This run uses the ASAP7 PDK with modified .lib files. The gates' delay, capacitance and power values were changed, so the results differ from those of the original ASAP7. The other PDK files (.lef, .gds, wire RC) are unchanged.

`src/rtl/seq_pkg.sv`:
```
// Shared encodings for the sequencer datapath and its instruction decoder.
package seq_pkg;

   localparam logic [1:0] A_R    = 2'b00;
   localparam logic [1:0] A_STK  = 2'b01;
   localparam logic [1:0] A_ZERO = 2'b10;
   localparam logic [1:0] A_PC   = 2'b11;

   localparam logic [1:0] B_PC   = 2'b00;
   localparam logic [1:0] B_STK  = 2'b01;
   localparam logic [1:0] B_ZERO = 2'b10;
   localparam logic [1:0] B_D    = 2'b11;

   localparam logic SRC_PC     = 1'b0;
   localparam logic SRC_Y      = 1'b1;

   localparam logic PC_SEL_Y   = 1'b0;
   localparam logic PC_SEL_INC = 1'b1;

   localparam logic RSEL_D     = 1'b0;
   localparam logic RSEL_Y     = 1'b1;

endpackage

```
`src/rtl/seq_stack.sv`:
```
// LIFO return stack: storage, pointer, full/empty and sticky over/underflow.
module seq_stack #(
   parameter  int WIDTH = 8,
   parameter  int DEPTH = 4,
   localparam int SPW   = $clog2(DEPTH + 1)
) (
   input  logic             clk,
   input  logic             rst_n,
   input  logic             clr,
   input  logic             eff_push,
   input  logic             eff_pop,
   input  logic [WIDTH-1:0] din,
   output logic [WIDTH-1:0] top,
   output logic [SPW-1:0]   sp,
   output logic             full,
   output logic             empty,
   output logic             ovf,
   output logic             unf
);

   localparam int IW = (DEPTH > 1) ? $clog2(DEPTH) : 1;

   logic [WIDTH-1:0] mem [DEPTH];
   logic [IW-1:0]    wr_idx;
   logic [IW-1:0]    top_idx;

   // sp is never used as an index when full, and sp-1 never when empty
   assign wr_idx  = IW'(sp);
   assign top_idx = IW'(sp - SPW'(1));
   assign full    = (sp == SPW'(DEPTH));
   assign empty   = (sp == '0);
   assign top     = empty ? '0 : mem[top_idx];

   // Push/pop/replace-top; push+pop on an empty stack degrades to a push
   always_ff @(posedge clk or negedge rst_n) begin
      if (!rst_n) begin
         sp  <= '0;
         ovf <= 1'b0;
         unf <= 1'b0;
         for (int i = 0; i < DEPTH; i++) mem[i] <= '0;
      end else if (clr) begin
         sp  <= '0;
         ovf <= 1'b0;
         unf <= 1'b0;
      end else if (eff_push && eff_pop && !empty) begin
         mem[top_idx] <= din;
      end else if (eff_push) begin
         if (full) begin
            ovf <= 1'b1;
         end else begin
            mem[wr_idx] <= din;
            sp          <= sp + SPW'(1);
         end
      end else if (eff_pop) begin
         if (empty) unf <= 1'b1;
         else       sp  <= sp - SPW'(1);
      end
   end

endmodule

```
`src/rtl/sequencer_datapath.sv`:
```
// Sequencer datapath: PC, R, output register and operand muxes around the return stack.
module sequencer_datapath #(
   parameter  int WIDTH = 8,
   parameter  int DEPTH = 4,
   localparam int SPW   = $clog2(DEPTH + 1)
) (
   input  logic             clk,
   input  logic             rst_n,
   input  logic [WIDTH-1:0] d_in,
   input  logic             rst,
   input  logic             cen,
   input  logic             inc,
   input  logic             pc_mux_sel,
   input  logic             rsel,
   input  logic             rce,
   input  logic [1:0]       a_mux_sel,
   input  logic [1:0]       b_mux_sel,
   input  logic             push,
   input  logic             pop,
   input  logic             stack_we,
   input  logic             stack_re,
   input  logic             src_sel,
   input  logic             out_ce,
   input  logic             oen,
   output logic [WIDTH-1:0] y_out,
   output logic [WIDTH-1:0] pc_out,
   output logic [WIDTH-1:0] r_out,
   output logic [WIDTH-1:0] stack_top,
   output logic [SPW-1:0]   sp_out,
   output logic             full,
   output logic             empty,
   output logic             overflow,
   output logic             underflow
);

   import seq_pkg::*;

   logic [WIDTH-1:0] pc, r, y_reg;
   logic [WIDTH-1:0] a_op, b_op, y;
   logic [WIDTH-1:0] pc_nxt, r_nxt, push_val;
   logic             eff_push, eff_pop;

   // Operand selection and the adder; carry out is dropped
   always_comb begin
      a_op     = '0;
      b_op     = '0;
      pc_nxt   = pc;
      r_nxt    = r;
      push_val = pc;
      case (a_mux_sel)
         A_R:    a_op = r;
         A_STK:  a_op = stack_top;
         A_ZERO: a_op = '0;
         A_PC:   a_op = pc;
      endcase
      case (b_mux_sel)
         B_PC:   b_op = pc;
         B_STK:  b_op = stack_top;
         B_ZERO: b_op = '0;
         B_D:    b_op = d_in;
      endcase
      y = cen ? (a_op + b_op) : b_op;
      case (pc_mux_sel)
         PC_SEL_INC: pc_nxt = pc + WIDTH'(1);
         PC_SEL_Y:   pc_nxt = y;
      endcase
      case (rsel)
         RSEL_Y: r_nxt = y;
         RSEL_D: r_nxt = d_in;
      endcase
      case (src_sel)
         SRC_Y:  push_val = y;
         SRC_PC: push_val = pc;
      endcase
   end

   // PC, R and output register; rst overrides every other strobe
   always_ff @(posedge clk or negedge rst_n) begin
      if (!rst_n) begin
         pc    <= '0;
         r     <= '0;
         y_reg <= '0;
      end else if (rst) begin
         pc    <= '0;
         r     <= '0;
         y_reg <= '0;
      end else begin
         if (inc)    pc    <= pc_nxt;
         if (rce)    r     <= r_nxt;
         if (out_ce) y_reg <= y;
      end
   end

   assign eff_push = push & stack_we;
   assign eff_pop  = pop & stack_re;

   seq_stack #(.WIDTH(WIDTH), .DEPTH(DEPTH)) u_stack (
      .clk      (clk),
      .rst_n    (rst_n),
      .clr      (rst),
      .eff_push (eff_push),
      .eff_pop  (eff_pop),
      .din      (push_val),
      .top      (stack_top),
      .sp       (sp_out),
      .full     (full),
      .empty    (empty),
      .ovf      (overflow),
      .unf      (underflow)
   );

   assign y_out  = oen ? y_reg : '0;
   assign pc_out = pc;
   assign r_out  = r;

endmodule

```
`config.mk`:
```
export PLATFORM = asap7
export DESIGN_NAME = sequencer_datapath
export DESIGN_NICKNAME = d
export VERILOG_FILES = /design/src/rtl/seq_pkg.sv /design/src/rtl/seq_stack.sv /design/src/rtl/sequencer_datapath.sv
export SDC_FILE = /design/constraint.sdc
export NUM_CORES = 1
export LEC_CHECK = 0
export ABC_AREA = 1
export BC_NLDM_LIB_FILES = /design/modified/asap7sc7p5t_AO_RVT_FF_nldm_211120.lib /design/modified/asap7sc7p5t_INVBUF_RVT_FF_nldm_220122.lib /design/modified/asap7sc7p5t_OA_RVT_FF_nldm_211120.lib /design/modified/asap7sc7p5t_SIMPLE_RVT_FF_nldm_211120.lib /design/modified/asap7sc7p5t_SEQ_RVT_FF_nldm_220123.lib
export BUFFER_PORTS_ARGS = -buffer_cell BUFx2_ASAP7_75t_R
export CAP_MARGIN = 20
export CORE_UTILIZATION = 50
export CORNER = BC
export DETAILED_ROUTE_END_ITERATION = 10
export GPL_TIMING_DRIVEN = 0
export HOLD_SLACK_MARGIN = 6.0
export PLACE_DENSITY = 0.71
export SLEW_MARGIN = 20
export SYNTH_ARGS = -nofsm -noshare
export SYNTH_HDL_FRONTEND = slang
export SYNTH_HIERARCHICAL = 1
export SYNTH_MINIMUM_KEEP_SIZE = 0
export SYNTH_SLANG_ARGS = --single-unit
```
`constraint.sdc`:
```
# times in ps, capacitances in fF
create_clock -name clk -period 1040 [get_ports clk]
set_input_delay 52 -clock clk [delete_from_list [all_inputs] [get_ports clk]]
set_output_delay 52 -clock clk [all_outputs]
set_load 2 [all_outputs]
```
`asap7_excerpts/config.mk`:
```
# Some lines of asap7/config.mk
# The design's config.mk overrides what is set with ?=.
export DONT_USE_CELLS          = *x1p*_ASAP7* *xp*_ASAP7*
export DONT_USE_CELLS          += SDF* ICG*
export PLACE_DENSITY ?= 0.60
export MIN_ROUTING_LAYER       ?= M2
export MIN_CLK_ROUTING_LAYER   ?= M4
export MAX_ROUTING_LAYER       ?= M7
```
`asap7_excerpts/tech.lef`:
```
# Some lines of asap7/lef/asap7_tech_1x_201209.lef
LAYER M2
  TYPE ROUTING ;
  DIRECTION HORIZONTAL ;
  WIDTH 0.018 ;
  PITCH 0.045 0.036 ;
END M2
LAYER M3
  TYPE ROUTING ;
  DIRECTION VERTICAL ;
  PITCH 0.036 ;
  WIDTH 0.018 ;
END M3
LAYER M4
  TYPE ROUTING ;
  DIRECTION HORIZONTAL ;
  PITCH 0.048 ;
  WIDTH 0.024 ;
END M4
LAYER M5
  TYPE ROUTING ;
  DIRECTION VERTICAL ;
  PITCH 0.048 ;
  WIDTH 0.024 ;
END M5
LAYER M6
  TYPE ROUTING ;
  DIRECTION HORIZONTAL ;
  PITCH 0.064 ;
  WIDTH 0.032 ;
END M6
LAYER M7
  TYPE ROUTING ;
  DIRECTION VERTICAL ;
  PITCH 0.064 ;
  WIDTH 0.032 ;
  TYPE ROUTING ;
  DIRECTION VERTICAL ;
END M7
# Some lines of asap7/lef/asap7sc7p5t_28_R_1x_220121a.lef
SITE asap7sc7p5t
  CLASS CORE ;
  SIZE 0.054 BY 0.270 ;
END asap7sc7p5t
```
`asap7_excerpts/setRC.tcl`:
```
# Some lines of asap7/setRC.tcl
# kohm/um and fF/um, for estimates until the routed wires are extracted.
set_layer_rc -layer M2 -resistance 4.62311E-02 -capacitance 1.84542E-01
set_layer_rc -layer M3 -resistance 3.63251E-02 -capacitance 1.53955E-01
set_layer_rc -layer M4 -resistance 2.03083E-02 -capacitance 1.89434E-01
set_layer_rc -layer M5 -resistance 1.93005E-02 -capacitance 1.71593E-01
set_layer_rc -layer M6 -resistance 1.18619E-02 -capacitance 1.76146E-01
set_layer_rc -layer M7 -resistance 1.25311E-02 -capacitance 1.47030E-01
set_wire_rc -signal -resistance 3.23151E-02 -capacitance 1.73323E-01
set_wire_rc -clock -resistance 5.13971E-02 -capacitance 1.44549E-01
```
`asap7_excerpts/modified/cells.lib`:
```
/* modified .lib (not the original values) */
/* An excerpt, not the whole library; the values are the modified ones that the flow read. Cells:
   for some kinds of gate, the type with the most total area after synthesis of run 1. Some cells of
   the worst setup path after layout of run 1 are included. Some of that path's arcs have their
   delay table, with only the index points near the path's slews and loads. Where several tables fit
   an arc's edges, the slowest sets its delay; tables that set no delay on this path are left out.
   The other tables are samples, cut to their first index points. All files have the units and
   conditions of the first. Other cells, attributes and tables are omitted. */
/* /design/modified/asap7sc7p5t_AO_RVT_FF_nldm_211120.lib (modified) */
library (asap7sc7p5t_AO_RVT_FF_nldm_211120) {
  delay_model : table_lookup;
  capacitive_load_unit (1,ff);
  leakage_power_unit : "1pW";
  time_unit : "1ps";
  voltage_unit : "1V";
  nom_voltage : 0.77;
  lu_table_template (delay_template_7x7_x1) {
    variable_1 : input_net_transition;
    variable_2 : total_output_net_capacitance;
  }
  cell (AO21x1_ASAP7_75t_R) {
    area : 0.08748;
    leakage_power () {
      value : 99.2383;
    }
    pin (Y) {
      direction : output;
      function : "(A1 * A2) + (B)";
      max_capacitance : 46.08;
      timing () {
        related_pin : "A1";
        timing_sense : positive_unate;
        timing_type : combinational;
        cell_rise (delay_template_7x7_x1) {
          index_1 ("20, 40, 80");
          index_2 ("0.72, 1.44, 2.88");
          values ( \
            "16.6809, 19.3205, 23.9989", \
            "18.9717, 21.6444, 26.3799", \
            "22.1375, 24.8869, 29.6948" \
          );
        }
      }
    }
    pin (A1) {
      direction : input;
      capacitance : 0.700609;
    }
    pin (A2) {
      direction : input;
      capacitance : 0.716615;
    }
    pin (B) {
      direction : input;
      capacitance : 0.716943;
    }
  }
}
/* /design/modified/asap7sc7p5t_INVBUF_RVT_FF_nldm_220122.lib (modified) */
library (asap7sc7p5t_INVBUF_RVT_FF_nldm_211120) {
  lu_table_template (delay_template_7x7_x1) {
    variable_1 : input_net_transition;
    variable_2 : total_output_net_capacitance;
  }
  cell (BUFx6f_ASAP7_75t_R) {
    area : 0.1458;
    leakage_power () {
      value : 318.335;
    }
    pin (Y) {
      direction : output;
      function : "A";
      max_capacitance : 184.32;
      timing () {
        related_pin : "A";
        timing_sense : positive_unate;
        timing_type : combinational;
        cell_fall (delay_template_7x7_x1) {
          index_1 ("20, 40");
          index_2 ("5.76, 11.52");
          values ( \
            "31.4674, 36.1833", \
            "39.3066, 44.2412" \
          );
        }
      }
    }
    pin (A) {
      direction : input;
      capacitance : 1.47981;
    }
  }
  cell (INVx1_ASAP7_75t_R) {
    area : 0.04374;
    leakage_power () {
      value : 21.5267;
    }
    pin (Y) {
      direction : output;
      function : "!A";
      max_capacitance : 46.08;
      timing () {
        related_pin : "A";
        timing_sense : negative_unate;
        timing_type : combinational;
        cell_fall (delay_template_7x7_x1) {
          index_1 ("10, 20, 40, 80");
          index_2 ("1.44, 2.88, 5.76, 11.52");
          values ( \
            "11.7463, 16.8272, 26.6024, 46.2584", \
            "15.0371, 21.2512, 31.4488, 50.9644", \
            "19.2647, 27.6676, 40.3299, 60.5422", \
            "24.457, 35.5511, 52.7278, 78.4918" \
          );
        }
      }
    }
    pin (A) {
      direction : input;
      capacitance : 0.854645;
    }
  }
}
/* /design/modified/asap7sc7p5t_OA_RVT_FF_nldm_211120.lib (modified) */
library (asap7sc7p5t_OA_RVT_FF_nldm_211120) {
  lu_table_template (delay_template_7x7_x1) {
    variable_1 : input_net_transition;
    variable_2 : total_output_net_capacitance;
  }
  power_lut_template (power_template_7x7_x1) {
    variable_1 : input_transition_time;
    variable_2 : total_output_net_capacitance;
  }
  cell (OAI21x1_ASAP7_75t_R) {
    area : 0.11664;
    leakage_power () {
      value : 65.018;
    }
    pin (Y) {
      direction : output;
      function : "(!A1 * !A2) + (!B)";
      max_capacitance : 46.08;
      internal_power () {
        related_pin : "B";
        when : "(!A1 * A2)";
        rise_power (power_template_7x7_x1) {
          index_1 ("5, 10");
          index_2 ("0.72, 1.44, 2.88");
          values ( \
            "0.815962, 0.83174, 0.853684", \
            "0.79706, 0.80658, 0.826697" \
          );
        }
      }
    }
    pin (A1) {
      direction : input;
      capacitance : 1.16486;
    }
    pin (A2) {
      direction : input;
      capacitance : 1.01418;
    }
    pin (B) {
      direction : input;
      capacitance : 1.29616;
    }
  }
  cell (OAI22x1_ASAP7_75t_R) {
    area : 0.1458;
    pin (Y) {
      direction : output;
      function : "(!A1 * !A2) + (!B1 * !B2)";
      max_capacitance : 46.08;
      timing () {
        related_pin : "B2";
        timing_sense : negative_unate;
        timing_type : combinational;
        when : "(A1 * A2 * !B1)";
        cell_rise (delay_template_7x7_x1) {
          index_1 ("20, 40");
          index_2 ("1.44, 2.88");
          values ( \
            "16.3612, 20.2982", \
            "21.181, 26.2743" \
          );
        }
      }
    }
    pin (A1) {
      direction : input;
      capacitance : 1.12578;
    }
    pin (A2) {
      direction : input;
      capacitance : 1.25508;
    }
    pin (B1) {
      direction : input;
      capacitance : 1.03813;
    }
    pin (B2) {
      direction : input;
      capacitance : 1.1743;
    }
  }
}
/* /design/modified/asap7sc7p5t_SIMPLE_RVT_FF_nldm_211120.lib (modified) */
library (asap7sc7p5t_SIMPLE_RVT_FF_nldm_250407) {
  lu_table_template (delay_template_7x7) {
    variable_1 : input_net_transition;
    variable_2 : total_output_net_capacitance;
  }
  power_lut_template (power_template_7x7) {
    variable_1 : input_transition_time;
    variable_2 : total_output_net_capacitance;
  }
  cell (AND2x2_ASAP7_75t_R) {
    area : 0.08748;
    cell_leakage_power : 74.0255;
    leakage_power () {
      value : 74.0255;
    }
    pin (Y) {
      direction : output;
      function : "(A * B)";
      max_capacitance : 92.16;
      timing () {
        related_pin : "A";
        timing_sense : positive_unate;
        timing_type : combinational;
        cell_rise (delay_template_7x7) {
          index_1 ("5, 10, 20");
          index_2 ("1.44, 2.88");
          values ( \
            "26.8274, 31.4211", \
            "28.6181, 33.2074", \
            "31.8138, 36.4274" \
          );
        }
      }
    }
    pin (A) {
      direction : input;
      capacitance : 0.763461;
    }
    pin (B) {
      direction : input;
      capacitance : 0.778965;
    }
  }
  cell (FAx1_ASAP7_75t_R) {
    area : 0.20412;
    cell_leakage_power : 189.059;
    leakage_power () {
      value : 189.059;
    }
    pin (CON) {
      direction : output;
      function : "(!A * !B) + (!A * !CI) + (!B * !CI)";
      max_capacitance : 46.08;
      timing () {
        related_pin : "CI";
        timing_sense : negative_unate;
        timing_type : combinational;
        when : "(!A * B)";
        cell_rise (delay_template_7x7) {
          index_1 ("10, 20, 40");
          index_2 ("1.44, 2.88");
          values ( \
            "25.5782, 35.949", \
            "29.7455, 40.1271", \
            "37.7639, 48.7629" \
          );
        }
      }
    }
    pin (SN) {
      direction : output;
      function : "(A * B * !CI) + (A * !B * CI) + (!A * B * CI) + (!A * !B * !CI)";
      max_capacitance : 46.08;
    }
    pin (A) {
      direction : input;
      capacitance : 2.75843;
    }
    pin (B) {
      direction : input;
      capacitance : 3.02667;
    }
    pin (CI) {
      direction : input;
      capacitance : 2.22924;
    }
  }
  cell (NAND2x1_ASAP7_75t_R) {
    area : 0.08748;
    cell_leakage_power : 62.7996;
    leakage_power () {
      value : 62.7996;
    }
    pin (Y) {
      direction : output;
      function : "(!A) + (!B)";
      max_capacitance : 46.08;
      timing () {
        related_pin : "A";
        timing_sense : negative_unate;
        timing_type : combinational;
        cell_rise (delay_template_7x7) {
          index_1 ("5, 10");
          index_2 ("0.72, 1.44");
          values ( \
            "11.3998, 14.3431", \
            "13.8092, 16.7701" \
          );
        }
      }
    }
    pin (A) {
      direction : input;
      capacitance : 1.14372;
    }
    pin (B) {
      direction : input;
      capacitance : 1.14538;
    }
  }
  cell (NOR2x1_ASAP7_75t_R) {
    area : 0.08748;
    cell_leakage_power : 40.8269;
    leakage_power () {
      value : 40.8269;
    }
    pin (Y) {
      direction : output;
      function : "(!A * !B)";
      max_capacitance : 46.08;
      timing () {
        related_pin : "A";
        timing_sense : negative_unate;
        timing_type : combinational;
        cell_fall (delay_template_7x7) {
          index_1 ("20, 40");
          index_2 ("1.44, 2.88, 5.76, 11.52");
          values ( \
            "16.316, 21.1049, 29.6344, 46.4096", \
            "21.0846, 27.3082, 37.4594, 54.5141" \
          );
        }
      }
      internal_power () {
        related_pin : "B";
        rise_power (power_template_7x7) {
          index_1 ("5, 10");
          index_2 ("0.72, 1.44");
          values ( \
            "0.81006, 0.828781", \
            "0.789246, 0.804771" \
          );
        }
      }
    }
    pin (A) {
      direction : input;
      capacitance : 1.24196;
    }
    pin (B) {
      direction : input;
      capacitance : 1.25878;
    }
  }
  cell (OR2x2_ASAP7_75t_R) {
    area : 0.08748;
    cell_leakage_power : 93.9831;
    leakage_power () {
      value : 93.9831;
    }
    pin (Y) {
      direction : output;
      function : "(A) + (B)";
      max_capacitance : 92.16;
      timing () {
        related_pin : "A";
        timing_sense : positive_unate;
        timing_type : combinational;
        cell_rise (delay_template_7x7) {
          index_1 ("5, 10");
          index_2 ("1.44, 2.88, 5.76");
          values ( \
            "17.4261, 20.2996, 25.3651", \
            "19.3302, 22.1962, 27.2711" \
          );
        }
      }
    }
    pin (A) {
      direction : input;
      capacitance : 0.562637;
    }
    pin (B) {
      direction : input;
      capacitance : 0.560601;
    }
  }
  cell (TIEHIx1_ASAP7_75t_R) {
    area : 0.04374;
    cell_leakage_power : 1.20214;
    leakage_power () {
      value : 1.20214;
    }
    pin (H) {
      direction : output;
      function : "1";
    }
  }
  cell (XOR2x1_ASAP7_75t_R) {
    area : 0.17496;
    pin (Y) {
      direction : output;
      function : "(A * !B) + (!A * B)";
      max_capacitance : 46.08;
      timing () {
        related_pin : "A";
        timing_sense : positive_unate;
        timing_type : combinational;
        when : "!B";
        cell_fall (delay_template_7x7) {
          index_1 ("20, 40");
          index_2 ("0.72, 1.44, 2.88");
          values ( \
            "36.6228, 39.2935, 43.7807", \
            "43.1439, 45.934, 50.5981" \
          );
        }
      }
    }
    pin (A) {
      direction : input;
      capacitance : 1.71745;
    }
    pin (B) {
      direction : input;
      capacitance : 1.71389;
    }
  }
  cell (XOR2x2_ASAP7_75t_R) {
    area : 0.16038;
    cell_leakage_power : 146.68;
    leakage_power () {
      value : 146.68;
    }
    pin (Y) {
      direction : output;
      function : "(A * !B) + (!A * B)";
      max_capacitance : 92.16;
    }
    pin (A) {
      direction : input;
      capacitance : 1.00578;
    }
    pin (B) {
      direction : input;
      capacitance : 1.09256;
    }
  }
}
/* /design/modified/asap7sc7p5t_SEQ_RVT_FF_nldm_220123.lib (modified) */
library (asap7sc7p5t_SEQ_RVT_FF_nldm_220123) {
  lu_table_template (delay_template_7x7) {
    variable_1 : input_net_transition;
    variable_2 : total_output_net_capacitance;
  }
  power_lut_template (passive_power_template_7x1) {
    variable_1 : input_transition_time;
  }
  cell (DFFASRHQNx1_ASAP7_75t_R) {
    area : 0.37908;
    leakage_power () {
      value : 131.563;
    }
    pin (QN) {
      direction : output;
      function : "IQN";
      max_capacitance : 46.08;
      timing () {
        related_pin : "CLK";
        timing_sense : non_unate;
        timing_type : rising_edge;
        cell_fall (delay_template_7x7) {
          index_1 ("20, 40, 80");
          index_2 ("0.72, 1.44, 2.88");
          values ( \
            "42.8996, 47.0126, 53.6541", \
            "47.2572, 51.3667, 57.9985", \
            "53.0459, 57.1503, 63.7859" \
          );
        }
      }
    }
    pin (CLK) {
      direction : input;
      capacitance : 0.588688;
      internal_power () {
        when : "(!D * !RESETN * !SETN * !QN)";
        rise_power (passive_power_template_7x1) {
          index_1 ("5, 10, 20");
          values ( \
            "0.36795, 0.362626, 0.357469" \
          );
        }
      }
    }
    pin (D) {
      direction : input;
      capacitance : 0.729412;
    }
    pin (RESETN) {
      direction : input;
      capacitance : 0.939404;
    }
    pin (SETN) {
      direction : input;
      capacitance : 1.36242;
    }
    ff (IQN,IQNN) {
      clear : "!SETN";
      clocked_on : "CLK";
      next_state : "!D";
      preset : "!RESETN";
    }
  }
}
```
The following results are with the modified .lib, not the original.
Word level (Yosys, flattened, before mapping). Index checks and enable logic that the tools add are counted.

$add $sub $neg: 4. $mul: 0. Divide/modulo/power cells: 0. $lt $le $gt $ge: 4. Equality and inequality tests: 12. Shift-type cells: 0. Multiplexer cells: 41. Bitwise gates (word level): 8. Reduce and logical (&&, ||, !) cells: 21.

Operators by type and width (number): 8-bit 2-to-1 mux (13); 32-bit 2-to-1 mux (3); 32-bit bitwise mux (2); 8-bit case mux with 4 select lines (2); 8-bit case mux with 2 select lines (3); 8-bit demux with 2-bit select (2); 3-bit 2-to-1 mux (6); 8-bit binary-select mux with 2-bit select (1); 2-bit nonzero test (8); 1-bit 2-to-1 mux (9); 8-bit by 1-bit adder with 8-bit output (second input constant) (1); 8-bit adder (1); 2-bit equality test (second input constant) (4); 4-bit AND reduction (2); 3-bit >= comparator (second input constant) (2); 3-bit by 1-bit less-than comparator with 1-bit output (second input constant) (2); 2-bit inverter with 3-bit output (2); 3-bit AND reduction (2); 2-bit by 1-bit equality test with 1-bit output (second input constant) (2); 1-bit logical AND (4); 2-bit zero test (2); 2-bit inequality test (second input constant) (2); 1-bit inverter (4); 3-bit by 1-bit adder with 3-bit output (second input constant) (1); 9 further kinds (10).

Bits in registers: 61. Bits in latches: 0. Memory bits (writable): 0. Bits in read-only memories: 0. Bits of input ports: 27. Output and inout bits: 39. Word-level logic and storage cells: 100. Memories: 0.

Depth between registers and ports, before layout. Gate-level depths: netlist of run 1.

Depth in word-level cells: 14. Mapped depth: 20. Gate-level depth less buffers: 18.

By module. The synthesis of run 1 kept the hierarchy.

By module, submodules not included: sequencer_datapath (instances 1, cells an instance 371, area each 42.384 um^2, sequential area each 9.098 um^2); seq_stack (instances 1, cells an instance 247, area each 34.453 um^2, sequential area each 14.026 um^2).

Worst setup path before layout of run 1. Ideal clock, no wire load.

Path type: reg2reg. Start: register u_stack.sp[1]. End: register u_stack/mem[12] (netlist name). Library setup time: 16.4 ps. Arrival: 501.0 ps. Data required time: 1023.6 ps. Path slack: 522.7 ps. Stages on the path, launching flop included: 20. Buffers on the path: 2. Period minus slack after synthesis: 517.3 ps. Cells stage by stage: DFFASRHQNx1 > BUFx6f > INVx3 > NOR2x1 > BUFx2 > AO22x1 > OA22x2 > INVx1 > NOR2x1 > OAI22x1 > INVx1 > FAx1 > INVx1 > OAI21x1 > OAI21x1 > XOR2x1 > OAI21x1 > AO21x1 > INVx1 > OAI21x1.

Cells in the longest elaborated chain, start to end: 14. Elaborated cells on any way between the ends: 34. Those cells by class: add/sub (2); order compare (4); eq/ne (2); mux (17); bitwise (2); reduce/logical (7).

Ends and longest elaborated chain: from (decl) (line seq_stack.sv:14) `output logic [SPW-1:0] sp,`; from (signal assigned) (line seq_stack.sv:52) `sp <= sp + SPW'(1);`; from (signal assigned) (line seq_stack.sv:56) `else sp <= sp - SPW'(1);`; 3-bit by 1-bit subtractor with 3-bit output (line seq_stack.sv:29) `assign top_idx = IW'(sp - SPW'(1));`; 2-bit inverter with 3-bit output (not written as such) (line seq_stack.sv:32) `assign top = empty ? '0 : mem[top_idx];`; 8-bit binary-select mux with 2-bit select (line seq_stack.sv:32); 8-bit 2-to-1 mux (not written as such) (2 in a row) (line seq_stack.sv:32); 8-bit 2-to-1 mux * (line seq_stack.sv:32); net stack_top[0] (line sequencer_datapath.sv:28) `output logic [WIDTH-1:0] stack_top,`; 8-bit case mux with 4 select lines, on equally long branches (line sequencer_datapath.sv:50, sequencer_datapath.sv:56); 8-bit adder * (line sequencer_datapath.sv:62) `y = cen ? (a_op + b_op) : b_op;`; 8-bit 2-to-1 mux * (line sequencer_datapath.sv:62); 8-bit case mux with 2 select lines * (line sequencer_datapath.sv:71) `case (src_sel)`; net push_val[4] (line sequencer_datapath.sv:40) `logic [WIDTH-1:0] pc_nxt, r_nxt, push_val;`; 32-bit bitwise mux (line seq_stack.sv:51) `mem[wr_idx] <= din;`; 32-bit 2-to-1 mux (line seq_stack.sv:48) `if (full) begin`; 32-bit 2-to-1 mux (line seq_stack.sv:47) `end else if (eff_push) begin`; 32-bit 2-to-1 mux * (line seq_stack.sv:45) `end else if (eff_push && eff_pop && !empty) begin`; to (signal, indexed assignment) (line seq_stack.sv:46) `mem[top_idx] <= din;`; to (signal, indexed assignment) (line seq_stack.sv:51); to (decl) (line seq_stack.sv:23) `logic [WIDTH-1:0] mem [DEPTH];`.

The timed path passes the listed nets; every way through them passes the cells marked *. The select of a mux whose other input is x is not followed. A chain may end at the register's enable or synchronous reset.

Worst setup path in the final report of run 1.
Start: register u_stack.sp[1]. End: register u_stack/mem[12] (netlist name).

Cells in the longest elaborated chain, start to end: 14. Elaborated cells on any way between the ends: 34. Those cells by class: add/sub (2); order compare (4); eq/ne (2); mux (17); bitwise (2); reduce/logical (7).

Ends and longest elaborated chain (line): 3-bit by 1-bit subtractor with 3-bit output (seq_stack.sv:29); 2-bit inverter with 3-bit output (not written as such) (seq_stack.sv:32); 8-bit binary-select mux with 2-bit select (seq_stack.sv:32); 8-bit 2-to-1 mux (not written as such) (2 in a row) (seq_stack.sv:32); 8-bit 2-to-1 mux * (seq_stack.sv:32); 8-bit case mux with 4 select lines, on equally long branches (sequencer_datapath.sv:50, sequencer_datapath.sv:56); 8-bit adder (sequencer_datapath.sv:62); 8-bit 2-to-1 mux * (sequencer_datapath.sv:62); 8-bit case mux with 2 select lines * (sequencer_datapath.sv:71); net push_val[4] (sequencer_datapath.sv:40); 32-bit bitwise mux (seq_stack.sv:51); 32-bit 2-to-1 mux (seq_stack.sv:48); 32-bit 2-to-1 mux (seq_stack.sv:47); 32-bit 2-to-1 mux * (seq_stack.sv:45).

Marks and branches as above.

The excerpt's cells in the synthesized netlist of run 1.
Instances and area: DFFASRHQNx1 (number 61, area 23.124 um^2); OAI21x1 (number 108, area 12.597 um^2); NOR2x1 (number 110, area 9.623 um^2); INVx1 (number 111, area 4.855 um^2); AO21x1 (number 38, area 3.324 um^2); OAI22x1 (number 20, area 2.916 um^2); BUFx6f (number 12, area 1.750 um^2); NAND2x1 (number 16, area 1.400 um^2); XOR2x2 (number 6, area 0.962 um^2); OR2x2 (number 7, area 0.612 um^2); AND2x2 (number 5, area 0.437 um^2); XOR2x1 (number 2, area 0.350 um^2); FAx1 (number 1, area 0.204 um^2); TIEHIx1 (number 2, area 0.087 um^2); other types (18) (number 119, area 14.595 um^2); all cells (number 618, area 76.837 um^2).

Worst setup path after layout of run 1, arc by arc. Loads are pin plus wire capacitance. Wire resistance can move a delay away from a plain table lookup.

Path type: reg2reg. Launch clock arrival: 89.0 ps.

Arc by arc: DFFASRHQNx1 (pins CLK to QN, edge in and out rise to fall, input wire delay 0.0 ps, input transition 30.2 ps, fanout 1, load 1.59 fF, arc delay 49.8 ps); BUFx6f (pins A to Y, edge in and out fall to fall, input wire delay 0.1 ps, input transition 21.0 ps, fanout 5, load 9.81 fF, arc delay 34.8 ps); INVx3 (pins A to Y, edge in and out fall to rise, input wire delay 0.8 ps, input transition 22.1 ps, fanout 5, load 5.93 fF, arc delay 19.9 ps); NOR2x1 (pins A to Y, edge in and out rise to fall, input wire delay 0.9 ps, input transition 25.8 ps, fanout 3, load 3.47 fF, arc delay 24.5 ps); BUFx2 (pins A to Y, edge in and out fall to fall, input wire delay 0.4 ps, input transition 31.2 ps, fanout 10, load 9.75 fF, arc delay 54.6 ps); AO22x1 (pins B1 to Y, edge in and out fall to fall, input wire delay 1.2 ps, input transition 50.7 ps, fanout 1, load 0.81 fF, arc delay 34.1 ps); OA22x2 (pins B1 to Y, edge in and out fall to fall, input wire delay 0.1 ps, input transition 10.8 ps, fanout 2, load 3.38 fF, arc delay 24.3 ps); INVx1 (pins A to Y, edge in and out fall to rise, input wire delay 0.8 ps, input transition 16.1 ps, fanout 2, load 2.86 fF, arc delay 21.5 ps); NOR2x1 (pins A to Y, edge in and out rise to fall, input wire delay 0.4 ps, input transition 30.7 ps, fanout 2, load 2.57 fF, arc delay 23.1 ps); OAI22x1 (pins B2 to Y, edge in and out fall to rise, input wire delay 0.2 ps, input transition 27.1 ps, fanout 2, load 2.22 fF, arc delay 20.4 ps); INVx1 (pins A to Y, edge in and out rise to fall, input wire delay 0.1 ps, input transition 26.9 ps, fanout 1, load 2.35 fF, arc delay 20.8 ps); FAx1 (pins CI to CON, edge in and out fall to rise, input wire delay 0.2 ps, input transition 26.8 ps, fanout 2, load 2.71 fF, arc delay 41.8 ps); INVx1 (pins A to Y, edge in and out rise to fall, input wire delay 0.2 ps, input transition 67.3 ps, fanout 1, load 1.49 fF, arc delay 23.1 ps); OAI21x1 (pins B to Y, edge in and out fall to rise, input wire delay 0.1 ps, input transition 30.5 ps, fanout 1, load 1.34 fF, arc delay 11.1 ps); OAI21x1 (pins A2 to Y, edge in and out rise to fall, input wire delay 0.1 ps, input transition 19.7 ps, fanout 2, load 3.26 fF, arc delay 14.7 ps); XOR2x1 (pins A to Y, edge in and out fall to fall, input wire delay 0.3 ps, input transition 23.1 ps, fanout 1, load 1.18 fF, arc delay 39.3 ps); OAI21x1 (pins A2 to Y, edge in and out fall to rise, input wire delay 0.1 ps, input transition 29.0 ps, fanout 4, load 6.04 fF, arc delay 27.8 ps); AO21x1 (pins A1 to Y, edge in and out rise to rise, input wire delay 1.0 ps, input transition 55.9 ps, fanout 1, load 0.88 fF, arc delay 20.8 ps); INVx1 (pins A to Y, edge in and out rise to fall, input wire delay 0.0 ps, input transition 10.9 ps, fanout 4, load 6.14 fF, arc delay 27.5 ps); OAI21x1 (pins A1 to Y, edge in and out fall to rise, input wire delay 1.1 ps, input transition 50.3 ps, fanout 1, load 0.81 fF, arc delay 17.6 ps).

Arrival: 648.7 ps. Data required time: 1112.7 ps. Path slack: 464.1 ps.

The following results are with the modified .lib, not the original.
==> results of run 1 <==
cell families (layout without fill, tap and decap cells):
family / after synthesis / after routing / share of synthesized area
compound gates: 226 / 226 / 0.348
buf+inv: 155 / 238 / 0.120
flops: 61 / 61 / 0.301
xor+xnor: 11 / 11 / 0.0233
other cells: 2 / 61 / 0.00114
fa+ha+maj: 1 / 1 / 0.00266
simple gates: 162 / 162 / 0.204
layout make-up:
cell class                      count  area (sq um)  area share
Tie cell                           61          2.67      0.0300
Tap cell                           90          2.62      0.0295
Clock inverter                      2         0.117     0.00131
Sequential cell                    61          23.1       0.260
Clock buffer                       12          1.22      0.0138
Timing Repair Buffer               69          5.54      0.0623
Multi-Input combinational cell    400          44.4       0.499
Inverter                          120          5.48      0.0616
Buffer                             35          3.73      0.0420
worst max-delay path, cell delays in order, from the launching register on:
cell and delay [ps]:
DFFASRHQNx1 50, BUFx6f 35, INVx3 20, NOR2x1 25
BUFx2 55, AO22x1 34, OA22x2 24, INVx1 21
NOR2x1 23, OAI22x1 20, INVx1 21, FAx1 42
INVx1 23, OAI21x1 11, OAI21x1 15, XOR2x1 39
OAI21x1 28, AO21x1 21, INVx1 28, OAI21x1 18
where the power goes:
part / internal, mW / total, mW / leakage [nW] / switching (mW)
Clock: 0.0303 / 0.0660 / 1.14 / 0.0357
Combinational: 0.0685 / 0.158 / 35.7 / 0.0892
Sequential: 0.0900 / 0.0969 / 4.43 / 0.00681
Yosys cell counts, drive strengths merged:
cell type and count:
OA21 4, BUF 35, AO21 38, OAI21 108
AOI21 16, OAI22 20, AOI22 2, DFFASRHQN 61
XOR2 8, AO22 22, NOR2 118, NOR3 8
XNOR2 3, OR4 1, OR2 7, AOI211 6
NAND2 23, AO32 1, FA 1, TIEHI 2
AND2 5, INV 120, OA22 9
layer usage:
layer  share of wire  global-route usage
M7                 0                   0
M2              0.35               0.222
M3              0.52               0.210
M6                 0                   0
M4              0.10              0.0280
M5             0.027              0.0247
path summary, 6_finish.rpt:
| check | from | to | slack [ps] |
|---|---|---|---|
| max in group asynchronous | rst_n | pc_out[4]$_DFFE_PN0P_ | 951 |
| min in group asynchronous | rst_n | u_stack/mem[28]$_DFFE_PN0P_ | 15 |
| hold / removal | inc | pc_out[7]$_DFFE_PN0P_ | 9 |
| hold reg to reg | u_stack/unf$_DFFE_PN0P_ | u_stack/unf$_DFFE_PN0P_ | 45 |
| setup / recovery | u_stack/sp[1]$_DFFE_PN0P_ | u_stack/mem[12]$_DFFE_PN0P_ | 464 |
| setup reg to reg | u_stack/sp[1]$_DFFE_PN0P_ | u_stack/mem[12]$_DFFE_PN0P_ | 464 |
per-stage QoR:
stage                      util  cell area (sq um)
after floorplan               -               79.4
after global placement    0.575               86.3
after detailed placement  0.579               87.0
after CTS                 0.592               88.9
after global routing      0.592               88.9
final                     0.592               88.9
repair_timing:
action | CTS | global route
endpoints found under the hold margin | 23 | 0
resized for setup | 0 | 0
hold buffers | 8 | 0
==> summary.txt, run 1 <==
Run status
  • Outcome: complete, no violations

STA
  • Final period utilization: 0.554
  • Setup TNS Final: 0 ps
  • Worst hold slack: 8.65 ps
  • Final Slew Violations: 0
  • Minimum clock period after layout: 576 ps
  • Hold Vio Cnt, Final: 0
  • Skew final: 5.36 ps
  • Worst-Margin Slew: 100 ps
  • Final setup fails: 0
  • Unrepaired setup endpoints after global routing: false
  • Fmax: 1.74 GHz
  • Relative slew slack: 0.686
  • Setup ws final: 464 ps

Yosys
  • Mapped Area: 76.8 sq um
  • Sequential fraction of the synthesis area: 0.301
  • Synth Instances: 618
  • Yosys warnings: 33
  • Top post-synthesis cells by area: DFFASRHQNx1 (30%), OAI21x1 (16%), NOR2x1 (13%)
  • Synth Register Bits: 61
  • Synth cell types: 32
  • Mean post-synth cell area: 0.124 sq um
  • Post-synth top area share: 0.301
  • Synth area leader: DFFASRHQNx1

Critical path
  • Req. time, crit path: 1113 ps
  • Arr. time, crit path: 649 ps
  • R2R depth: 19
  • Crit-path max FO: 10
  • Critical path class: reg2reg
  • Worst setup EP type: register
  • CP startpoint kind: register

Power
  • Total chip power: 0.321 mW
  • Worst VDD drop: 0.974 mV
  • Leak pwr: 41.2 nW
  • P per Cell Area: 3610 mW/mm^2

CTS
  • Latest clock arrival within the worst-skew pair: 89 ps
  • CTS tree: done
  • Clock tree root buffer cell: BUFx4
  • CTS buffer count: 9
  • Htree depth: 3
  • Clock Tree Buf Depth: 2
  • Clock sink total: 61
  • Post-CTS setup buffers: 0
  • Clock slew at the register clock pins of the worst setup and hold paths: 30 ps

Routing
  • Final ANT Viol Nets: 0
  • Routed Wire Length: 1640 um
  • DR WL M3: 847 um
  • Drt wl/cell: 1.93 um
  • Post-route DRC: 0
  • DR vias/cell: 6.66
  • Vias: 5661
  • DRT M2 WL: 581 um
  • DRT iter0 DRCs: 69
  • DRT Pass-1 Iters: 4
  • M4 wire len: 164 um

Final layout
  • Most common cell after layout, fill and taps aside: INVx1
  • Share of cells above drive strength 1: 0.232
  • Nets@finish: 785
  • Most frequent cells in the layout: INVx1 (111), NOR2x1 (110), OAI21x1 (108)
  • Fillcell total: 829
  • Area Growth Syn to Fin: 15.7%
  • Ant diodes: 0
  • Max reg flops: 32
  • Largest register by flop count: u_stack/mem
  • Fin cells: 850

Global route
  • GR Overflow Total: 0
  • Vias in the first global route: 5350
  • Largest net degree at the start of global routing: 27
  • GRT Util Overall: 0.0998
  • First-pass GRT wire length: 2640 um

Placed design
  • Placer congestion estimate: 0.548
  • Placed wire-length estimate: 1290 um
  • Place WS: 475 ps
  • DP Cell Count: 828
  • I/O Buffers: 59

Floorplanning
  • DIE WIDTH: 14.4 um
  • I/O pins: 66
  • Core Area: 150 sq um
  • Die span in y: 14.4 um
  • # rows: 45
  • Initial Util: 0.511
  • Die ar.: 207 sq um

Worst hold path
  • Hold/Removal Path Class: in2reg
  • WHS Path Cells: 4

Run
  • Max Cap Violations: 0
(Power assumes the default switching activity.)
==> inputs of run 2 (changes only) <==
Clock period 1040 ps to 550 ps, I/O delays scaled along.
The following results are with the modified .lib, not the original.
==> run 2 against run 1 <==
  * Cell count grew 3.2%
  * Power rose by 92%
  * Via count grew 2.8%
  * Worst hold slack better by 0.48 ps
  * Die area unchanged
  * Flip-flop and latch count stayed put
  * Final area rose by 2.5%
  * Setup slack worse by 440 ps
  * Critical path type unchanged
  * Critical endpoint is now u_stack/mem[23]$_DFFE_PN0P_
  * Largest power group unchanged
  * Highest routed layer unchanged
==> summary.txt, run 2 (synthesized netlist as in run 1, its figures left out) <==
Floorplanning
  • Initial Util: 0.511
  • Die ar.: 207 sq um
  • I/O pins: 66
  • Die span in y: 14.4 um
  • # rows: 45
  • DIE WIDTH: 14.4 um
  • Core Area: 150 sq um

STA
  • Unrepaired setup endpoints after global routing: false
  • Final Slew Violations: 0
  • Fmax: 1.90 GHz
  • Setup ws final: 23.1 ps
  • Worst-Margin Slew: 102 ps
  • Final setup fails: 0
  • Skew final: 5.62 ps
  • Relative slew slack: 0.682
  • Hold Vio Cnt, Final: 0
  • Minimum clock period after layout: 527 ps
  • Final period utilization: 0.958

Placed design
  • Area of placed instances: 87.0 sq um
  • Placer congestion estimate: 0.548
  • Place WS: -14.8 ps
  • I/O Buffers: 59
  • DP Cell Count: 828
  • Placed wire-length estimate: 1290 um

Final layout
  • Most common cell after layout, fill and taps aside: INVx1
  • Share of cells above drive strength 1: 0.263
  • Largest register by flop count: u_stack/mem
  • Post-route design area: 91.2 sq um
  • Most frequent cells in the layout: INVx1 (110), OAI21x1 (108), NOR2x1 (107)
  • Ant diodes: 0
  • Fin cells: 877
  • Nets@finish: 812
  • Area Growth Syn to Fin: 18.7%
  • Max reg flops: 32

CTS
  • Latest clock arrival within the worst-skew pair: 89 ps
  • CTS tree: done
  • Clock slew at the register clock pins of the worst setup and hold paths: 30 ps
  • CTS buffer count: 9
  • Clock Tree Buf Depth: 2
  • Clock tree root buffer cell: BUFx4
  • Clock sink total: 61
  • Htree depth: 3

Global route
  • First-pass GRT wire length: 2670 um
  • Largest net degree at the start of global routing: 27
  • GRT Util Overall: 0.101
  • GR Layer Usage M3: 0.212
  • M4 usage: 0.0277
  • GR peak layer: M2
  • Vias in the first global route: 5433
  • GR Util M2: 0.222
  • GR Overflow Total: 0

Critical path
  • Worst setup EP type: register
  • Arr. time, crit path: 600 ps
  • CP Cell Sequence: BUFx6f -> INVx3 -> NOR2x2 -> BUFx3 -> AO22x1 -> OA22x2 -> INVx1 -> NOR2x1 -> NOR2x2 -> NOR2x1 -> INVx1 -> OAI21x1 -> NOR2x1 -> OAI21x1 -> AOI21x1 -> NOR2x1 -> OAI21x1 -> AO21x1 -> INVx1 -> OAI21x1
  • Req. time, crit path: 623 ps
  • Critical path class: reg2reg
  • Bufs and invs on worst path: 6
  • CP max stage cell: DFFASRHQNx1
  • CP top delay family: buffers and inverters
  • Largest stage delay, worst path: 50 ps
  • CP startpoint kind: register
  • Setup slack, reg-to-reg: 23 ps
  • Crit-path max FO: 8

Routing
  • Routed Wire Length: 1650 um
  • DRT iter0 DRCs: 63
  • Drt wl/cell: 1.88 um
  • Post-route DRC: 0
  • Vias: 5817
  • Final ANT Viol Nets: 0
  • DRT Pass-1 Iters: 4
  • DR vias/cell: 6.63

Worst hold path
  • Hold/Removal Path Class: in2reg

Power
  • P per Cell Area: 6760 mW/mm^2
  • Leak pwr: 43.3 nW
  • Worst VDD drop: 1.83 mV

Run status
  • Outcome: complete, no violations

Run
  • Max Cap Violations: 0
==> run 2: cell types whose count changed in the layout (fill, tap and decap cells not counted) <==
| cell | before | now |
|---|---|---|
| BUFx2 | 79 | 99 |
| BUFx3 | 7 | 14 |
| NOR2x1 | 110 | 107 |
| NOR2x2 | 8 | 11 |
| INVx1 | 111 | 110 |
| INVx2 | 7 | 8 |
==> run 2: where the power goes <==
part / switching, mW / internal (mW)
sequential: 0.0129 / 0.170
combinational: 0.171 / 0.137
clock: 0.0677 / 0.0573
total: 0.252 / 0.364
==> run 2: worst paths after layout <==
kind / from / to / cells after the start
min in group asynchronous: rst_n / u_stack/mem[28]$_DFFE_PN0P_ / 4
max: u_stack/sp[1]$_DFFE_PN0P_ / u_stack/mem[23]$_DFFE_PN0P_ / 20
min: rce / r_out[2]$_DFFE_PN0P_ / 4
max reg2reg: u_stack/sp[1]$_DFFE_PN0P_ / u_stack/mem[23]$_DFFE_PN0P_ / 20
max in group asynchronous: rst_n / pc_out[4]$_DFFE_PN0P_ / 5
min reg2reg: r_out[1]$_DFFE_PN0P_ / r_out[1]$_DFFE_PN0P_ / 1
==> run 2: repair_timing <==
| action | in CTS | in global routing |
|---|---|---|
| hold buffers | 31 | 0 |
| endpoints found under the hold margin | 45 | 0 |
| pin swaps | 0 | 2 |
| cloned | 0 | 0 |
| resized for setup | 2 | 3 |
| endpoints found under the setup margin | 8 | 9 |
| setup buffers | 0 | 6 |
==> run 2: layout make-up <==
cell class | count | area (sq um)
timing repair buffer | 98 | 7.74
fill | 808 | 59.1
clock inverter | 2 | 0.117
sequential | 61 | 23.1
tie | 61 | 2.67
buffer | 33 | 3.60
inverter | 120 | 5.50
multi-input combinational | 400 | 44.6
tap | 90 | 2.62
clock buffer | 12 | 1.22
==> run 2: worst register-to-register path, delay by kind of cell, from the launching register on <==
kind,cells,stage delay (ps)
AND/OR/NAND/NOR,6,128
AO/OA/AOI/OAI,8,161
buffers and inverters,6,172
flip-flops,1,50
==> run 2: metal layers <==
metal / up-vias / part of all wire / wire length (um)
M7: - / 0 / 0
M2: 3204 / 0.35 / 575
M6: 0 / 0 / 0
M5: 0 / 0.027 / 44
M3: 306 / 0.52 / 861
M1: 2261 / - / -
M4: 46 / 0.10 / 167
==> run 2: through the flow <==
stage	TNS (ps)	hold slack [ps]	total power [mW]	util
floorplan	0	9.75	0.438	-
global placement	-37.1	44.6	0.479	0.575
detailed placement	-80.0	45.2	0.484	0.579
CTS	0	6.46	0.612	0.603
global route	0	6.45	0.637	0.607
finish	0	9.13	0.616	0.607
==> inputs of run 3 (changes only) <==
Settings changed: CORE_ASPECT_RATIO from default to 0.75.
The following results are with the modified .lib, not the original.
==> run 3 against run 2 <==
  * Power grew 17%
  * Via count up 2.5%
  * Register-to-register slack about the same
  * Setup slack worse by 0.33 ps
  * Die area increased by 0.26%
  * Core utilization increased by 0.54 points
  * Critical path depth shrank 2
  * Clock power up 89%
  * Worst hold slack gained 0.87 ps
  * First-iteration DRC count is 48% higher
  * Critical endpoint is now u_stack/mem[20]$_DFFE_PN0P_
==> summary.txt, run 3 (synthesized netlist as in run 1, its figures left out) <==
Run status
  • Outcome: complete, no violations

Routing
  • Final ANT Viol Nets: 0
  • Drt wl/cell: 2.04 um
  • DR vias/cell: 6.90
  • Vias: 5965
  • Post-route DRC: 0
  • Routed Wire Length: 1760 um
  • DRT iter0 DRCs: 93
  • DRT Pass-1 Iters: 4

STA
  • Final setup fails: 0
  • Minimum clock period after layout: 527 ps
  • Final Slew Violations: 0
  • Relative slew slack: 0.582
  • Unrepaired setup endpoints after global routing: false
  • Skew final: 5.97 ps
  • Hold Vio Cnt, Final: 0
  • Fmax: 1.90 GHz
  • Worst-Margin Slew: 134 ps
  • Final period utilization: 0.959

Final layout
  • Area Growth Syn to Fin: 19.6%
  • Most common cell after layout, fill and taps aside: INVx1
  • Post-route design area: 91.9 sq um
  • Max reg flops: 32
  • Largest register by flop count: u_stack/mem
  • Most frequent cells in the layout: INVx1 (110), NOR2x1 (109), OAI21x1 (108)
  • Ant diodes: 0
  • Nets@finish: 809
  • Fillcell total: 879
  • Share of cells above drive strength 1: 0.260

Critical path
  • Arr. time, crit path: 601 ps
  • CP top delay family: compound AO/OA/AOI/OAI gates
  • Critical path depth: 18
  • Setup slack, reg-to-reg: 23 ps
  • Bufs and invs on worst path: 6
  • Most used cell, CP: OAI21x1
  • Largest stage delay, worst path: 50 ps
  • Req. time, crit path: 624 ps
  • CP Cell Sequence: BUFx6f -> INVx4 -> NOR2x1 -> AO22x1 -> OA22x2 -> INVx1 -> OAI22x1 -> NOR2x1 -> INVx2 -> FAx1 -> INVx1 -> OAI21x1 -> OAI21x1 -> XOR2x1 -> OAI21x1 -> AO21x1 -> INVx1 -> OAI21x1
  • CP startpoint kind: register
  • Worst setup EP type: register
  • Crit-path max FO: 8
  • CP max stage cell: DFFASRHQNx1
  • Critical path class: reg2reg
  • R2R depth: 18

CTS
  • Htree depth: 3
  • Clock slew at the register clock pins of the worst setup and hold paths: 31 ps
  • Post-CTS setup buffers: 0
  • Clock tree root buffer cell: BUFx4
  • CTS tree: done
  • Clock Tree Buf Depth: 2
  • CTS buffer count: 9
  • Latest clock arrival within the worst-skew pair: 90 ps
  • Clock sink total: 61

Floorplanning
  • # rows: 39
  • Die ar.: 208 sq um
  • I/O pins: 66
  • Die span in y: 12.7 um
  • Initial Util: 0.512
  • Core Area: 150 sq um
  • DIE WIDTH: 16.3 um

Placed design
  • Area of placed instances: 86.5 sq um
  • Placer congestion estimate: 0.552
  • Placed wire-length estimate: 1360 um
  • I/O Buffers: 59

Global route
  • First-pass GRT wire length: 2800 um
  • Largest net degree at the start of global routing: 26
  • GR Overflow Total: 0
  • Vias in the first global route: 5498
  • GRT Util Overall: 0.106

Power
  • Worst VDD drop: 3.13 mV
  • P per Cell Area: 7880 mW/mm^2
  • Total chip power: 0.724 mW
  • Leak pwr: 44.9 nW

Worst hold path
  • WHS Path Cells: 5
  • Hold/Removal Path Class: in2reg

Run
  • Max Cap Violations: 0
==> run 3: cell types whose count changed in the layout (fill, tap and decap cells not counted), sizes merged <==
cell,previous run,this run
INV,122,121
==> run 3: timing repair <==
item	in CTS	in global routing
hold buffers	34	0
endpoints found under the setup margin	8	9
gates resized for setup	1	2
endpoints found under the hold margin	51	0
==> run 3: path summary, 6_finish.rpt <==
| check | startpoint | end |
|---|---|---|
| max | u_stack/sp[0]$_DFFE_PN0P_ | u_stack/mem[20]$_DFFE_PN0P_ |
| min | d_in[5] | r_out[5]$_DFFE_PN0P_ |
| max reg2reg | u_stack/sp[0]$_DFFE_PN0P_ | u_stack/mem[20]$_DFFE_PN0P_ |
| min reg2reg | r_out[0]$_DFFE_PN0P_ | r_out[0]$_DFFE_PN0P_ |
| max in group asynchronous | rst_n | pc_out[1]$_DFFE_PN0P_ |
| min in group asynchronous | rst_n | u_stack/mem[16]$_DFFE_PN0P_ |
==> run 3: worst reg2reg max path: cells and delay by family (launching register included) <==
kind / cells / stage delay [ps]
XOR/XNOR: 1 / 39
buffers and inverters: 6 / 148
AND/OR/NAND/NOR: 2 / 60
adder cells (fa/ha/maj): 1 / 48
flip-flops: 1 / 50
AO/OA/AOI/OAI: 8 / 167
==> run 3: routing by layer <==
layer  track usage  part of all wire  vias up  routed length (um)
M7               0                 0        -                   0
M4          0.0352              0.13       39                 229
M6               0                 0        0                   0
M2           0.268              0.39     3310                 691
M1               -                 -     2259                   -
M3           0.199              0.46      357                 814
M5          0.0184             0.015        0                  26
==> run 3: layout make-up <==
cell class | count | area [sq um] | share of cell area
clock buffers | 15 | 2.90 | 0.0316
tie cells | 61 | 2.67 | 0.0290
repair buffers | 95 | 7.32 | 0.0796
inverters | 120 | 5.50 | 0.0598
clock inverters | 1 | 0.0583 | 0.000635
well taps | 78 | 2.27 | 0.0247
flip-flops and latches | 61 | 23.1 | 0.252
plain buffers | 33 | 3.60 | 0.0392
multi-input cells | 400 | 44.5 | 0.484
==> run 3: power by group <==
part           leakage, nW  switching, mW  internal [mW]
Combinational         37.1          0.172          0.133
Sequential            4.43         0.0130          0.170
Clock                 3.30         0.0761          0.160
==> run 3: metrics by stage <==
| step | utilization | setup slack [ps] | cells | hold WS (ps) | setup TNS, ps |
|---|---|---|---|---|---|
| after global routing | 0.612 | 2.99 | 864 | 6.20 | 0 |
| final | 0.612 | 22.8 | 864 | 10.0 | 0 |
| after global placement | 0.573 | -1.19 | 814 | 44.5 | -2.74 |
| after detailed placement | 0.576 | -7.56 | 816 | 45.1 | -29.0 |
| after floorplan | - | 32.7 | 677 | 9.75 | 0 |
| after CTS | 0.612 | 3.81 | 865 | 7.45 | 0 |
